[config.mk]
export PLATFORM = asap7
export DESIGN_NAME = multiplicador_seq
export DESIGN_NICKNAME = d
export VERILOG_FILES = /design/src/rtl/multiplicador_pkg.sv /design/src/rtl/adder_n.sv /design/src/rtl/multiplicador_seq.sv
export SDC_FILE = /design/constraint.sdc
export NUM_CORES = 1
export LEC_CHECK = 0
export ABC_AREA = 1
export ABC_CLOCK_PERIOD_IN_PS = 201
export BUFFER_PORTS_ARGS = -buffer_cell BUFx4_ASAP7_75t_R
export CELL_PAD_IN_SITES_DETAIL_PLACEMENT = 2
export CELL_PAD_IN_SITES_GLOBAL_PLACEMENT = 2
export CORE_ASPECT_RATIO = 0.7
export CORE_MARGIN = 3
export CORE_UTILIZATION = 35
export CORNER = TC
export CTS_CLUSTER_DIAMETER = 15
export CTS_CLUSTER_SIZE = 20
export DETAILED_ROUTE_END_ITERATION = 16
export PLACE_DENSITY_LB_ADDON = 0.1
export SETUP_SLACK_MARGIN = 5.0
export SLEW_MARGIN = 20
export SYNTH_ARGS = -nofsm -noshare
export SYNTH_HDL_FRONTEND = slang
export SYNTH_SLANG_ARGS = --single-unit
[constraint.sdc]
# times in ps, capacitances in fF
create_clock -name Clock -period 201 [get_ports Clock]
set_input_delay 40.2 -clock Clock [delete_from_list [all_inputs] [get_ports Clock]]
set_output_delay 40.2 -clock Clock [all_outputs]
set_load 1 [all_outputs]
[src/rtl/multiplicador_pkg.sv]
// Shared definitions for the sequential shift-and-add multiplier:
// FSM state encoding and a width helper for the iteration counter.
package multiplicador_pkg;

    typedef enum logic [1:0] {
        ST_IDLE = 2'd0,
        ST_CALC = 2'd1,
        ST_DONE = 2'd2
    } state_t;

    // Bits needed to hold values 0..value-1; never less than one bit.
    function automatic int clog2(input int value);
        int bits;
        bits = 1;
        while ((1 << bits) < value) begin
            bits = bits + 1;
        end
        return bits;
    endfunction

endpackage

[src/rtl/adder_n.sv]
// Parametrised combinational adder: N-bit operands, N+1-bit sum with carry out.
module adder_n #(
    parameter int N = 4
) (
    input  logic [N-1:0] OperandoA,
    input  logic [N-1:0] OperandoB,
    output logic [N:0]   Soma
);

    assign Soma = {1'b0, OperandoA} + {1'b0, OperandoB};

endmodule

[src/rtl/multiplicador_seq.sv]
// Sequential shift-and-add multiplier, one partial product per clock.
// Signed mode multiplies magnitudes and negates the product when the signs differ.
module multiplicador_seq
    import multiplicador_pkg::*;
#(
    parameter int WIDTH  = 4,
    parameter bit SIGNED = 1'b0
) (
    input  logic                 Clock,
    input  logic                 Reset_n,
    input  logic                 Start,
    input  logic [WIDTH-1:0]     OperandoA,
    input  logic [WIDTH-1:0]     OperandoB,
    output logic                 Busy,
    output logic                 Done,
    output logic [2*WIDTH-1:0]   Produto
);

    localparam int CW = clog2(WIDTH);

    state_t               state;
    logic [WIDTH-1:0]     mcand;
    logic [WIDTH-1:0]     mq;
    logic [WIDTH-1:0]     acc;
    logic                 neg;
    logic [CW-1:0]        counter;

    logic [WIDTH-1:0]     addend;
    logic [WIDTH:0]       soma;
    logic [2*WIDTH-1:0]   shifted;
    logic [WIDTH-1:0]     mag_a;
    logic [WIDTH-1:0]     mag_b;
    logic                 neg_in;

    // NOTE: every always_comb output gets a value on every path, so no latch is inferred.
    always_comb begin
        addend  = mq[0] ? mcand : '0;
        shifted = {soma, mq[WIDTH-1:1]};
        mag_a   = OperandoA;
        mag_b   = OperandoB;
        neg_in  = 1'b0;
        if (SIGNED) begin
            // -2^(WIDTH-1) negates to itself, which read as unsigned is the right magnitude.
            if (OperandoA[WIDTH-1]) mag_a = -OperandoA;
            if (OperandoB[WIDTH-1]) mag_b = -OperandoB;
            neg_in = OperandoA[WIDTH-1] ^ OperandoB[WIDTH-1];
        end
    end

    adder_n #(
        .N (WIDTH)
    ) u_adder (
        .OperandoA (acc),
        .OperandoB (addend),
        .Soma      (soma)
    );

    // NOTE: state registers use non-blocking assignments so every flop samples pre-edge values.
    always_ff @(posedge Clock or negedge Reset_n) begin
        if (!Reset_n) begin
            state   <= ST_IDLE;
            Busy    <= 1'b0;
            Done    <= 1'b0;
            Produto <= '0;
            counter <= '0;
            mcand   <= '0;
            mq      <= '0;
            acc     <= '0;
            neg     <= 1'b0;
        end else begin
            case (state)
                ST_IDLE: begin
                    if (Start) begin
                        mcand   <= mag_a;
                        mq      <= mag_b;
                        acc     <= '0;
                        neg     <= neg_in;
                        counter <= CW'(WIDTH - 1);
                        Busy    <= 1'b1;
                        state   <= ST_CALC;
                    end
                end
                ST_CALC: begin
                    {acc, mq} <= shifted;
                    counter   <= counter - 1'b1;
                    if (counter == '0) begin
                        Produto <= neg ? -shifted : shifted;
                        Done    <= 1'b1;
                        state   <= ST_DONE;
                    end
                end
                ST_DONE: begin
                    Done  <= 1'b0;
                    Busy  <= 1'b0;
                    state <= ST_IDLE;
                end
                default: begin
                    state <= ST_IDLE;
                end
            endcase
        end
    end

endmodule
# Word-level counts from Yosys, hierarchy flattened
# Index checks and enable logic that the tools add are counted.
[totals] regBits=26 inputBits=11 out_inout_bits=10 word_cells=39
[classes] add_sub_neg=2 eq_ne=4 n_mux=14 n_reduce_logical=11
[ops] operator="one-hot mux 4 bit (2 select lines)" n=2
[ops] operator="2-to-1 mux 4 bit" n=3
[ops] operator="AND reduction 2 bit" n=6
[ops] operator="one-hot mux 2 bit (2 select lines)" n=2
[ops] operator="2-to-1 mux 2 bit" n=3
[ops] operator="nonzero test 2 bit" n=3
[ops] operator="adder 4 x 4 -> 5 bit" n=1
[ops] operator="zero test 2 bit" n=2
[ops] operator="!= test 2 bit, second input constant" n=2
[ops] operator="one-hot mux 1 bit (2 select lines)" n=2
[ops] operator="equality test 2 x 1 -> 1 bit, second input constant" n=1
[ops] operator="equality test 2 bit, second input constant" n=1
[ops] operator="2-to-1 mux 1 bit" n=2
[ops] operator="subtractor 2 x 1 -> 2 bit, second input constant" n=1

# Depth between registers and ports, before layout
# Gate-level depths: netlist of run 1.
[logic_depth] depth_word=3 ltp_mapped=7 mapped_depth_nobuf=7

# Modules after synthesis
# From an unflattened synthesis of run 1, not the netlist that was laid out.
[unflattened] hier_cells=158 area_unflattened_um2=22.118
[by_module_without_submodules] module="multiplicador_seq" instances=1 cells_each=137 area_per_inst_um2=19.770 seq_area_each_um2=9.856
[by_module_without_submodules] module="adder_n" instances=1 cells_each=21 area_per_inst_um2=2.347 seq_area_each_um2=0.000

# Worst setup path before layout of run 1
# No wires, ideal clock.
[synth_path] kind="flip-flop to flip-flop" from="register mq[0]" to="register acc[1]" setup_time_ps=27.0 arrival_ps=205.3 t_required_ps=174.0 path_slack_ps=-31.3 path_stages_with_launch=7 n_path_buf=1 period_less_slack_ps=232.3 cell_sequence="DFFASRHQNx1 > BUFx6f > NOR3x1 > INVx2 > FAx1 > XNOR2x2 > OAI22x1"
[synth_between] elab_chain_len=3
[synth_rtl] element="start: declaration" line="multiplicador_seq.sv:23" source="logic [WIDTH-1:0] mq;"
[synth_rtl] element="start signal: assignment" line="multiplicador_seq.sv:75" source="mq <= mag_b;"
[synth_rtl] element="start signal: assignment" line="multiplicador_seq.sv:84" source="{acc, mq} <= shifted;"
[synth_rtl] element="2-to-1 mux 4 bit" line="multiplicador_seq.sv:37" source="addend = mq[0] ? mcand : '0;"
[synth_rtl] element="adder 4 x 4 -> 5 bit" line="adder_n.sv:10" source="assign Soma = {1'b0, OperandoA} + {1'b0, OperandoB};"
[synth_rtl] element="one-hot mux 4 bit (2 select lines)" line="multiplicador_seq.sv:71" source="case (state)"
[synth_rtl] element="end signal: assignment" line="multiplicador_seq.sv:84"
[synth_rtl] element="end: declaration" line="multiplicador_seq.sv:24" source="logic [WIDTH-1:0] acc;"
# Every way passes these cells.
# A chain may end at the register's enable or synchronous reset.

# Worst setup path in the final report of run 1
# Same ends and word-level chain as after synthesis.

==> PnR_summary.wiki, run 1 <==
{| class="wikitable"
! Metric !! Value
|-
| Outcome || finished, violations left
|-
| Violations in the final reports || setup timing
|-
| Later-pin clock latency in the skew report || 53 ps
|-
| Worst vdd rail ir drop || 10,540 uV
|-
| Area growth, synth to finish || 49.28%
|-
| # IOs || 21
|-
| Remaining global-route overflow || 0
|-
| Total Die Area || 182.1 um2
|-
| Core Area || between 50 and 60 um2
|-
| Final weighted congestion in routability-driven placement || 0.5252
|-
| Final critical path time including I/O delays and setup || 238.9 ps
|-
| Type of the worst setup path || flip-flop to flip-flop
|-
| CTS Buffer Depth || 2
|-
| Final core area utilization || 54.99%
|-
| CTS sink count || 26
|-
| Number of standard cells after synthesis || approximately 130
|-
| Number of port buffers || 20
|-
| Critical path cell sequence || BUFx6f, OR2x2, FAx1, XNOR2x2, OAI22x1
|-
| Worst path arrival time || ~270 ps
|-
| Number of global-route vias before repair || 1,418
|-
| Synthesized cell area || 19.38 um2
|-
| Highest attainable clock frequency || 4186 MHz
|-
| Flip-flop and latch count after synthesis || 26
|-
| # DRC || 0
|-
| Fraction of final layout cells sized beyond drive strength 1 || 45.37%
|-
| Clock power frac || ~6.7%
|-
| Largest net degree at the start of global routing || 27
|-
| Final Cycle Share || 118.8%
|-
| CP Max Fanout || 6
|-
| Crit path required time || 235 ps
|-
| Routed wire length per instance || 1.842 um
|-
| H-tree levels || 1
|-
| Final hold viol count || 0
|-
| Largest cells by area after synthesis || DFFASRHQNx1_ASAP7_75t_R, AO21x1_ASAP7_75t_R, NOR2x1_ASAP7_75t_R
|-
| Total half-perimeter wirelength after legalization and detailed placement || 356.5 um
|-
| Final layout net count || 229
|-
| Clock transition at path regs || 48 ps
|-
| Most numerous cell types in the synthesized netlist || DFFASRHQNx1_ASAP7_75t_R, AO21x1_ASAP7_75t_R, NOR2x1_ASAP7_75t_R, INVx1_ASAP7_75t_R, NAND2x1_ASAP7_75t_R
|-
| Count of unique library cells instantiated by Yosys || 28
|-
| Vias || around 1,400
|-
| Max Slew Vio Count || 0
|-
| Standby leakage power || 0.02266 uW
|-
| Relative max-transition margin || 78.51%
|-
| Area fraction of the dominant cell type after synthesis || between 50 and 60%
|-
| Cell type with the largest total area after synthesis || DFFASRHQNx1_ASAP7_75t_R
|-
| Vias per cell || 5.573
|-
| Kind of capture point of the worst setup path || flip-flop
|-
| Crit start category || flip-flop
|-
| CTS tree || done
|-
| Die width || 14.89 um
|-
| Worst-margin pin slew || roughly 70 ps
|-
| Count of max-cap constraint violations || 0
|-
| Relative contribution of combinational cells to total power || between 60% and 70%
|-
| Starting utilization of the core area || 36.83%
|-
| Placement row count || 22
|-
| Yosys warning count || 1
|-
| Total wirelength of the detailed-routed design || 479 um
|-
| Setup skew after layout || 5.989 ps
|-
| CTS Root Buffer Type || BUFx2_ASAP7_75t_R
|-
| Post-layout power || 1009 uW
|-
| Internal power || 616.4 uW
|-
| CP max stage delay || between 70 and 80 ps
|-
| Sequential-to-total area share from yosys stat || between 50% and 60%
|-
| Proportion of power drawn by flip-flops and latches || 29.3%
|-
| Global router's overall resource usage || between 3 and 4%
|-
| Switch Pwr || 392.5 uW
|-
| Worst min-delay path category || input port to asynchronous set/reset pin
|-
| Cell with the most instances after synthesis || DFFASRHQNx1_ASAP7_75t_R
|-
| Power per cell area || 34,880 nW/um2
|-
| Die span in y || roughly 12 um
|-
| Final antenna diode count || 0
|-
| Final-report setup violation count || 14
|-
| Critical-path cell with the highest stage delay || DFFASRHQNx1_ASAP7_75t_R
|-
| Post-DRT Antenna Nets || 0
|-
| CTS buffer count || 3
|-
| Global-route wire length before repair || roughly 760 um
|-
| Commonest register cell after synthesis || DFFASRHQNx1_ASAP7_75t_R
|-
| Length of the first detailed-routing pass in iterations || 2
|-
| Unrepaired setup endpoints after global routing || yes
|-
| Iteration-0 DRC Markers || 37
|-
| Synthesized area per cell || 0.1526 um2
|-
| Proportion of total power due to net switching || 38.90%
|-
| Slack of the critical path || -37.87 ps
|-
| FFs w/ async S/R, synth || 100.0%
|}
[area by class of cell]
type,instances,area (um2)
fillers,364,23.68
flip-flops and latches,26,9.856
multi-input cells,76,8.442
repair buffers,64,6.823
well taps,44,1.283
tie cells,26,1.137
inverters,20,1.094
clock buffers,3,0.2187
clock inverters,1,0.07290
[power by group through the flow]
stage / Clock (uW) / Sequential (uW) / Combinational (uW)
6_report: 67.2 / 296 / 646
5_1_grt: 72.9 / 301 / 679
4_1_cts: 69.8 / 293 / 614
3_5_place_dp: 0 / 299 / 513
3_3_place_gp: 0 / 297 / 506
2_1_floorplan: 0 / 301 / 338
[path summary, 6_finish.rpt]
| path | from | end | slack [ps] | depth (start not counted) |
|---|---|---|---|---|
| setup reg to reg | mq[0] | acc[1] | -38 | 5 |
| min in group Clock | OperandoB[1] | mq[1] | 6 | 3 |
| setup / recovery | mq[0] | acc[1] | -38 | 5 |
| hold / removal | Reset_n | Produto[0] | 1 | 2 |
| max in group asynchronous | Reset_n | Produto[5] | 171 | 2 |
| hold reg to reg | mq[1] | mq[1] | 62 | 1 |
[metal layers]
metal | vias up | track usage (%) | wire length, um
M6 | 0 | 0 | 0
M3 | 52 | 6.032 | 226
M1 | 551 | - | -
M5 | 0 | 1.283 | 23
M4 | 16 | 1.273 | 37
M7 | - | 0 | 0
M2 | 830 | 7.032 | 192
[worst max-delay path, delay by kind of cell (launching register included)]
| kind | cells | cell delay (ps) |
|---|---|---|
| simple gates | 1 | 27 |
| xor+xnor | 1 | 46 |
| fa+ha+maj | 1 | 32 |
| compound gates | 1 | 13 |
| flops | 1 | 74 |
| buf+inv | 1 | 28 |
[per-stage QoR]
| stage | instances | hold WS, ps | setup slack [ps] | instance area (um2) | TNS [ps] |
|---|---|---|---|---|---|
| 2_1_floorplan | 152 | 19.04 | -23.80 | 20.70 | -80.10 |
| 3_3_place_gp | 235 | 55.10 | -32.29 | 25.70 | -171.2 |
| 3_5_place_dp | 235 | 55.55 | -34.35 | 25.70 | -198.8 |
| 4_1_cts | 254 | 3.721 | -35.72 | 28.02 | -261.7 |
| 5_1_grt | 260 | 0.6101 | -42.92 | 28.93 | -406.9 |
| 6_report | 260 | 1.374 | -37.87 | 28.93 | -240.5 |
[cell usage in the layout (no fill, tap or decap), drive strengths merged]
cell	synthesis	layout
AND2	1	1
AND3	1	1
AO21	17	17
AO22	2	2
AOI21	4	4
BUF	4	67
DFFASRHQN	26	26
FA	1	1
INV	20	21
NAND2	9	9
NOR2	18	18
NOR3	3	3
OA21	3	3
OA22	1	1
OAI21	6	6
OAI22	3	3
OR2	3	3
OR3	2	2
TIEHI	1	26
XNOR2	1	1
XOR2	1	1
[state kept, by name (all words and copies together) (netlist names)]
| name | cells |
|---|---|
| Produto | 8 |
| mq | 4 |
| Done | 1 |
| state | 2 |
| mcand | 4 |
| Busy | 1 |
| counter | 2 |
| acc | 4 |
[cells by family after synthesis]
logic type / count (synthesis) / synth area share (%)
AND/OR/NAND/NOR: 37 / 18.43
other: 1 / 0.2257
flip-flops: 26 / 50.87
buffers and inverters: 24 / 8.051
XOR/XNOR: 2 / 1.655
AO/OA/AOI/OAI: 36 / 19.71
adder cells (fa/ha/maj): 1 / 1.053
[what timing repair did]
item / in CTS / in global routing
hold buffers: 1 / 0
endpoints found under the hold margin: 26 / 0
setup buffers: 13 / 6
setup endpoints to repair: 33 / 35
cloned: 2 / 0
resized for setup: 26 / 9
pin swaps: 8 / 4
(Power assumes the default switching activity.)
==> run 2, diff against run 1 <==
Settings changed: CORE_MARGIN 3 to 1, CTS_CLUSTER_DIAMETER 15 to 10.
==> PnR_summary.wiki, run 2 (synthesis results as in run 1) <==
{| class="wikitable"
! Metric !! Value
|-
| Total wirelength of the detailed-routed design || 504 um (+5.2%)
|-
| M2 wire length || 197 um (+2.6%)
|-
| Most frequent standard cell in the layout excluding fill and tap cells || BUFx3_ASAP7_75t_R
|-
| Die span in y || 8.225 um (-33%)
|-
| Final layout net count || 234 (+2.2%)
|-
| Global-route wire length before repair || 781 um (+3.3%)
|-
| Switch Pwr || 404.3 uW (+3.0%)
|-
| Max Slew Vio Count || 0 (unchanged)
|-
| CTS Root Buffer Type || BUFx2_ASAP7_75t_R
|-
| Final critical path time including I/O delays and setup || 238.1 ps (-0.7946 ps)
|-
| Crit start category || flip-flop
|-
| Worst min-delay path category || input port to asynchronous set/reset pin
|-
| Relative max-transition margin || 79.30% (+0.79 points)
|-
| Worst r2r path cells || 7 (+2)
|-
| Area growth, synth to finish || 53.35%
|-
| Crit Reg-Reg Endpoint || acc[3]
|-
| Largest net degree at the start of global routing || 27 (unchanged)
|-
| Relative contribution of combinational cells to total power || 64.7% (+0.7 points)
|-
| Violations in the final reports || setup timing
|-
| Final weighted congestion in routability-driven placement || 0.5055 (-3.8%)
|-
| Core Area || 52.60 um2 (unchanged)
|-
| Remaining global-route overflow || 0 (unchanged)
|-
| Area after DPL || 26.00 um2 (+1.1%)
|-
| Kind of capture point of the worst setup path || flip-flop
|-
| Highest attainable clock frequency || 4200 MHz (+0.33%)
|-
| Flip-flop count of the largest register, all copies and words added || 8 (unchanged)
|-
| Setup skew after layout || 5.892 ps (-0.09641 ps)
|-
| Later-pin clock latency in the skew report || 52 ps (about the same)
|-
| Type of the worst setup path || flip-flop to flip-flop
|-
| Fillcell total || 358 (-1.6%)
|-
| DR WL M3 || 265 um (+17%)
|-
| H-tree levels || 1 (unchanged)
|-
| Worst-margin pin slew || 66.23 ps (-2.530 ps)
|-
| Post-layout power || 1066 uW (+5.7%)
|-
| Routed M4 length || 28 um (-24%)
|-
| Final hold viol count || 0 (unchanged)
|-
| Number of port buffers || 20 (unchanged)
|-
| CTS buffer count || 3 (unchanged)
|-
| Slack of the critical path || -37.08 ps (+0.7946 ps)
|-
| Hold Worst Slack || 5.150 ps (+3.777 ps)
|-
| Most frequent cells in the layout || BUFx3_ASAP7_75t_R, DFFASRHQNx1_ASAP7_75t_R, TIEHIx1_ASAP7_75t_R
|-
| Clock transition at path regs || 44 ps (-3 ps)
|-
| Proportion of total power due to net switching || 37.92% (-0.98 points)
|-
| Standby leakage power || 0.02403 uW (+6.1%)
|-
| Power per cell area || 35,880 nW/um2 (+2.9%)
|-
| Count of max-cap constraint violations || 0 (unchanged)
|-
| End point of the critical path || acc[3]
|-
| Vias per cell || 5.577 (about the same)
|-
| # IOs || 21 (unchanged)
|-
| Number of global-route vias before repair || 1,573 (+11%)
|-
| Length of the first detailed-routing pass in iterations || 3 (+1)
|-
| Iteration-0 DRC Markers || 30 (-19%)
|-
| Worst vdd rail ir drop || 9901 uV (-6.0%)
|-
| Total Die Area || 89.59 um2 (-51%)
|-
| Routed wire length per instance || 1.902 um (+3.2%)
|-
| Outcome || finished, violations left
|-
| Final-report setup violation count || 17 (+3)
|-
| Final Cycle Share || 118.4% (-0.40 points)
|-
| Fraction of final layout cells sized beyond drive strength 1 || 46.61% (+1.2 points)
|-
| Unrepaired setup endpoints after global routing || yes
|-
| Proportion of power drawn by flip-flops and latches || 27.9% (-1.4 points)
|-
| Design Area, Final || 29.71 um2 (+2.7%)
|-
| CTS sink count || 26 (unchanged)
|-
| Vias || 1,478 (+2.0%)
|-
| CP Max Fanout || 4 (-2)
|-
| CTS tree || done
|-
| Register-to-register setup slack || -37 ps (about the same)
|-
| # DRC || 0 (unchanged)
|-
| Die width || 10.89 um (-27%)
|-
| CTS Buffer Depth || 2 (unchanged)
|-
| Worst path arrival time || 271 ps (-2 ps)
|-
| Clock power frac || 7.4% (+0.7 points)
|-
| Internal power || 661.9 uW (+7.4%)
|-
| Reg-to-reg startpoint || mq[0]
|-
| Worst setup startpoint || mq[0]
|-
| Placement row count || 22 (unchanged)
|-
| Register with the most flip-flops || Produto
|-
| Post-DRT Antenna Nets || 0 (unchanged)
|-
| Starting utilization of the core area || 36.83% (unchanged)
|-
| Crit path required time || 234 ps (about the same)
|-
| Total half-perimeter wirelength after legalization and detailed placement || 342.8 um (-3.8%)
|-
| Final antenna diode count || 0 (unchanged)
|-
| Global router's overall resource usage || 6.884% (+3.7 points)
|}
run 2: through the flow:
step	worst slack [ps]	utilization (%)	TNS, ps	instances
2_1_floorplan	-23.80	-	-80.10	152
3_3_place_gp	-26.37	49.42	-179.9	237
3_5_place_dp	-30.93	49.42	-216.1	237
4_1_cts	-29.49	54.35	-243.2	257
5_1_grt	-42.95	56.49	-422.6	265
6_report	-37.08	56.49	-273.9	265
run 2: repair_timing:
item,CTS,global route
hold endpoints to repair,26,0
cloned,1,0
pin swaps,9,12
endpoints found under the setup margin,29,35
resized for setup,24,16
hold buffers,1,0
setup buffers,15,11
run 2: worst min-delay path by stage:
stage	endpoint	slack, ps
after floorplan	Busy	19
after global placement	Done	55
after detailed placement	Produto[6]	56
after CTS	Busy	6
after global routing	Busy	3
final	Done	5
run 2: worst max-delay path, cell delays in order (launching register included):
cell and delay (ps):
DFFASRHQNx1_ASAP7_75t_R 70, BUFx3_ASAP7_75t_R 28, BUFx6f_ASAP7_75t_R 19, OA21x2_ASAP7_75t_R 27, NOR2x1_ASAP7_75t_R 17, AO21x1_ASAP7_75t_R 25, NAND2x1_ASAP7_75t_R 17, OAI21x1_ASAP7_75t_R 15
run 2: cell type report:
type	instances	area, um2	area share, %
Multi-Input combinational cell	76	8.442	28.41
Timing Repair Buffer	69	7.509	25.27
Sequential cell	26	9.856	33.17
Inverter	20	1.094	3.680
Tie cell	26	1.137	3.827
Tap cell	44	1.283	4.318
Clock buffer	4	0.3937	1.325
run 2: per-layer routing:
layer	vias to the layer above	part of all wire, %	GRT usage [%]
M2	836	39	15.45
M7	-	0	0
M1	561	-	-
M5	0	2.6	1.391
M4	18	5.6	1.940
M6	0	0	0
M3	63	53	14.54
run 2: power by group through the flow:
stage	Sequential, uW	Combinational (uW)	Clock, uW
5_1_grt	302	722	84.6
3_5_place_dp	301	520	0
3_3_place_gp	298	509	0
4_1_cts	296	631	80.6
2_1_floorplan	301	338	0
6_report	298	690	78.5
==> run 3, diff against run 2 <==
Settings changed: ABC_AREA 1 to not set.
==> PnR_summary.wiki, run 3 <==
{| class="wikitable"
! Metric !! Value
|-
| Core Area || 56.34 um2 (+7.1%)
|-
| CTS sink count || 26 (unchanged)
|-
| Global router's overall resource usage || 7.217% (+0.33 points)
|-
| Most frequent cells in the layout || BUFx3_ASAP7_75t_R, DFFASRHQNx1_ASAP7_75t_R, TIEHIx1_ASAP7_75t_R
|-
| Post-DRT Antenna Nets || 0 (unchanged)
|-
| Final Cycle Share || 142.7% (+24 points)
|-
| Final-report setup violation count || 20 (+3)
|-
| Post-layout power || 1160 uW (+8.8%)
|-
| Fraction of final layout cells sized beyond drive strength 1 || 50.85% (+4.2 points)
|-
| Clock transition at path regs || 48 ps (+3 ps)
|-
| Synthesized cell area || 20.50 um2 (+5.8%)
|-
| Later-pin clock latency in the skew report || 54 ps (+3 ps)
|-
| Power per cell area || 37,490 nW/um2 (+4.5%)
|-
| Largest net degree at the start of global routing || 27 (unchanged)
|-
| CP Max Fanout || 3 (-1)
|-
| Register with the most flip-flops || Produto
|-
| Worst path arrival time || 324 ps (+54 ps)
|-
| FFs w/ async S/R, synth || 100.0% (unchanged)
|-
| Highest attainable clock frequency || 3486 MHz (-17%)
|-
| Standby leakage power || 0.02579 uW (+7.3%)
|-
| Placement row count || 23 (+4.5%)
|-
| Most frequent standard cell in the layout excluding fill and tap cells || BUFx3_ASAP7_75t_R
|-
| Reg-to-reg startpoint || mq[0]
|-
| Worst slack at placement || -96.64 ps (-65.71 ps)
|-
| Length of the first detailed-routing pass in iterations || 2 (-1)
|-
| Number of global-route vias before repair || 1,710 (+8.7%)
|-
| Most numerous cell types in the synthesized netlist || DFFASRHQNx1_ASAP7_75t_R, INVx1_ASAP7_75t_R, AO21x1_ASAP7_75t_R, OA21x2_ASAP7_75t_R, OR3x1_ASAP7_75t_R
|-
| Vias || 1,689 (+14%)
|-
| Post-layout instance count excluding filler cells || 282 (+6.4%)
|-
| Synthesized area per cell || 0.1464 um2 (-4.0%)
|-
| Count of unique library cells instantiated by Yosys || 32 (+14%)
|-
| CTS buffer count || 3 (unchanged)
|-
| CP max stage delay || 75 ps (+5 ps)
|-
| Commonest register cell after synthesis || DFFASRHQNx1_ASAP7_75t_R
|-
| # IOs || 21 (unchanged)
|-
| Design Area, Final || 30.94 um2 (+4.1%)
|-
| Area fraction of the dominant cell type after synthesis || 48.08% (-2.8 points)
|-
| Critical-path cell with the highest stage delay || DFFASRHQNx1_ASAP7_75t_R
|-
| Flip-flop count of the largest register, all copies and words added || 8 (unchanged)
|-
| Cell with the most instances after synthesis || DFFASRHQNx1_ASAP7_75t_R
|-
| Die width || 11.15 um (+2.3%)
|-
| CTS tree || done
|-
| Flip-flop and latch count after synthesis || 26 (unchanged)
|-
| Crit path required time || 239 ps (+5 ps)
|-
| Total wirelength of the detailed-routed design || 524 um (+4.0%)
|-
| Critical path cell sequence || BUFx3, OR2x6, FAx1, INVx1, MAJx2, AO221x1, AOI22x1
|-
| H-tree levels || 1 (unchanged)
|-
| Cell total after placement || 253 (+6.8%)
|-
| Relative max-transition margin || 79.55% (+0.24 points)
|-
| Crit Reg-Reg Endpoint || Produto[7]
|-
| Total half-perimeter wirelength after legalization and detailed placement || 365.7 um (+6.7%)
|-
| Violations in the final reports || setup timing
|-
| Max Slew Vio Count || 0 (unchanged)
|-
| Routed wire length per instance || 1.858 um (-2.3%)
|-
| CTS Root Buffer Type || BUFx2_ASAP7_75t_R
|-
| Total Die Area || 93.67 um2 (+4.5%)
|-
| Yosys warning count || 1 (unchanged)
|-
| Worst vdd rail ir drop || 11,560 uV (+17%)
|-
| Setup skew after layout || 6.524 ps (+0.6312 ps)
|-
| Die span in y || 8.403 um (+2.2%)
|-
| Iteration-0 DRC Markers || 16 (-47%)
|-
| Area after DPL || 27.18 um2 (+4.5%)
|-
| Unrepaired setup endpoints after global routing || yes
|-
| Final critical path time including I/O delays and setup || 286.9 ps (+48.79 ps)
|-
| Area growth, synth to finish || 50.93%
|-
| Outcome || finished, violations left
|-
| Crit start category || flip-flop
|-
| Count of max-cap constraint violations || 0 (unchanged)
|-
| Register-to-register setup slack || -86 ps (-49 ps)
|-
| Sequential-to-total area share from yosys stat || 48.08% (-2.8 points)
|-
| Slack of the critical path || -85.87 ps (-48.79 ps)
|-
| # DRC || 0 (unchanged)
|-
| Largest cells by area after synthesis || DFFASRHQNx1_ASAP7_75t_R, OA21x2_ASAP7_75t_R, AO21x1_ASAP7_75t_R
|-
| Vias per cell || 5.989 (+7.4%)
|-
| Final layout net count || 249 (+6.4%)
|-
| Final hold viol count || 0 (unchanged)
|-
| Global-route wire length before repair || 846 um (+8.3%)
|-
| Type of the worst setup path || flip-flop to flip-flop
|-
| Worst r2r path cells || 7 (unchanged)
|-
| Worst-margin pin slew || 65.45 ps (-0.7771 ps)
|-
| Number of standard cells after synthesis || 140 (+10%)
|-
| Worst min-delay path category || input port to asynchronous set/reset pin
|-
| Remaining global-route overflow || 0 (unchanged)
|-
| Final antenna diode count || 0 (unchanged)
|-
| Final weighted congestion in routability-driven placement || 0.5347 (+5.8%)
|-
| Number of port buffers || 20 (unchanged)
|-
| Starting utilization of the core area || 36.39% (-0.45 points)
|-
| Cell type with the largest total area after synthesis || DFFASRHQNx1_ASAP7_75t_R
|-
| CTS Buffer Depth || 2 (unchanged)
|-
| Kind of capture point of the worst setup path || flip-flop
|}
[run 3: cell count changes in the layout (fill, tap and decap cells not counted), sizes merged, moves of 4 or more]
cell / previous run / this run
AO21: 17 / 11
BUF: 73 / 77
NOR2: 18 / 6
OA21: 3 / 10
OR3: 2 / 10
[run 3: worst max path at each step]
stage           from          to  slack, ps
6_report       mq[0]  Produto[7]        -86
3_3_place_gp   mq[0]  Produto[7]        -90
4_1_cts        mq[0]  Produto[7]        -79
3_5_place_dp   mq[0]  Produto[7]        -97
5_1_grt        mq[0]  Produto[7]        -94
2_1_floorplan  mq[0]  Produto[7]        -91
[run 3: through the flow]
| step | TNS, ps | util, % | hold slack (ps) |
|---|---|---|---|
| after floorplan | -475.2 | - | 19.04 |
| after global placement | -488.4 | 48.24 | 54.46 |
| after detailed placement | -550.0 | 48.24 | 54.63 |
| after CTS | -483.4 | 53.11 | 5.858 |
| after global routing | -688.7 | 54.92 | 3.631 |
| final | -514.1 | 54.92 | 3.981 |
[run 3: cells by family (layout without fill, tap and decap cells)]
logic type,Yosys count,after routing,synth area share (%)
flops,26,26,48.08
xor+xnor,4,4,3.129
simple gates,37,37,16.07
compound gates,41,41,22.33
other cells,1,26,0.2134
fa+ha+maj,2,2,1.636
buf+inv,29,100,8.535
[run 3: worst max-delay path: cells and delay by family (launching register included)]
family,cells,cell delay (ps)
AO/OA/AOI/OAI,2,53
flip-flops,1,75
buffers and inverters,2,56
adder cells (fa/ha/maj),2,62
AND/OR/NAND/NOR,1,25
[run 3: layer usage]
metal	wire, um	part of all wire [%]	global-route usage (%)
M5	9	1.7	1.219
M7	0	0	0
M2	222	42	16.68
M4	28	5.3	1.853
M6	0	0	0
M3	263	50	15.14
[run 3: what timing repair did]
action                                 in CTS  in global routing
endpoints found under the hold margin      26                  0
gates cloned                                1                  0
setup buffers                              19                  6
pin swaps                                  15                 11
hold buffers                                1                  0
gates resized for setup                    26                 14
setup endpoints to repair                  32                 34
[run 3: report_power, final]
part	internal, uW	switching (uW)	total [uW]	leakage [uW]
sequential	256	53.0	309	0.00457
combinational	456	316	771	0.0208
clock	32.2	47.8	80.0	0.000443
total	743	417	1160	0.0258
[run 3: final cells by class]
type | count | area (um2)
fill | 391 | 25.40
sequential | 26 | 9.856
multi-input combinational | 84 | 9.346
timing repair buffer | 73 | 7.596
tap | 46 | 1.341
inverter | 22 | 1.152
tie | 26 | 1.137
clock buffer | 4 | 0.3937
timing repair inverter | 1 | 0.1166
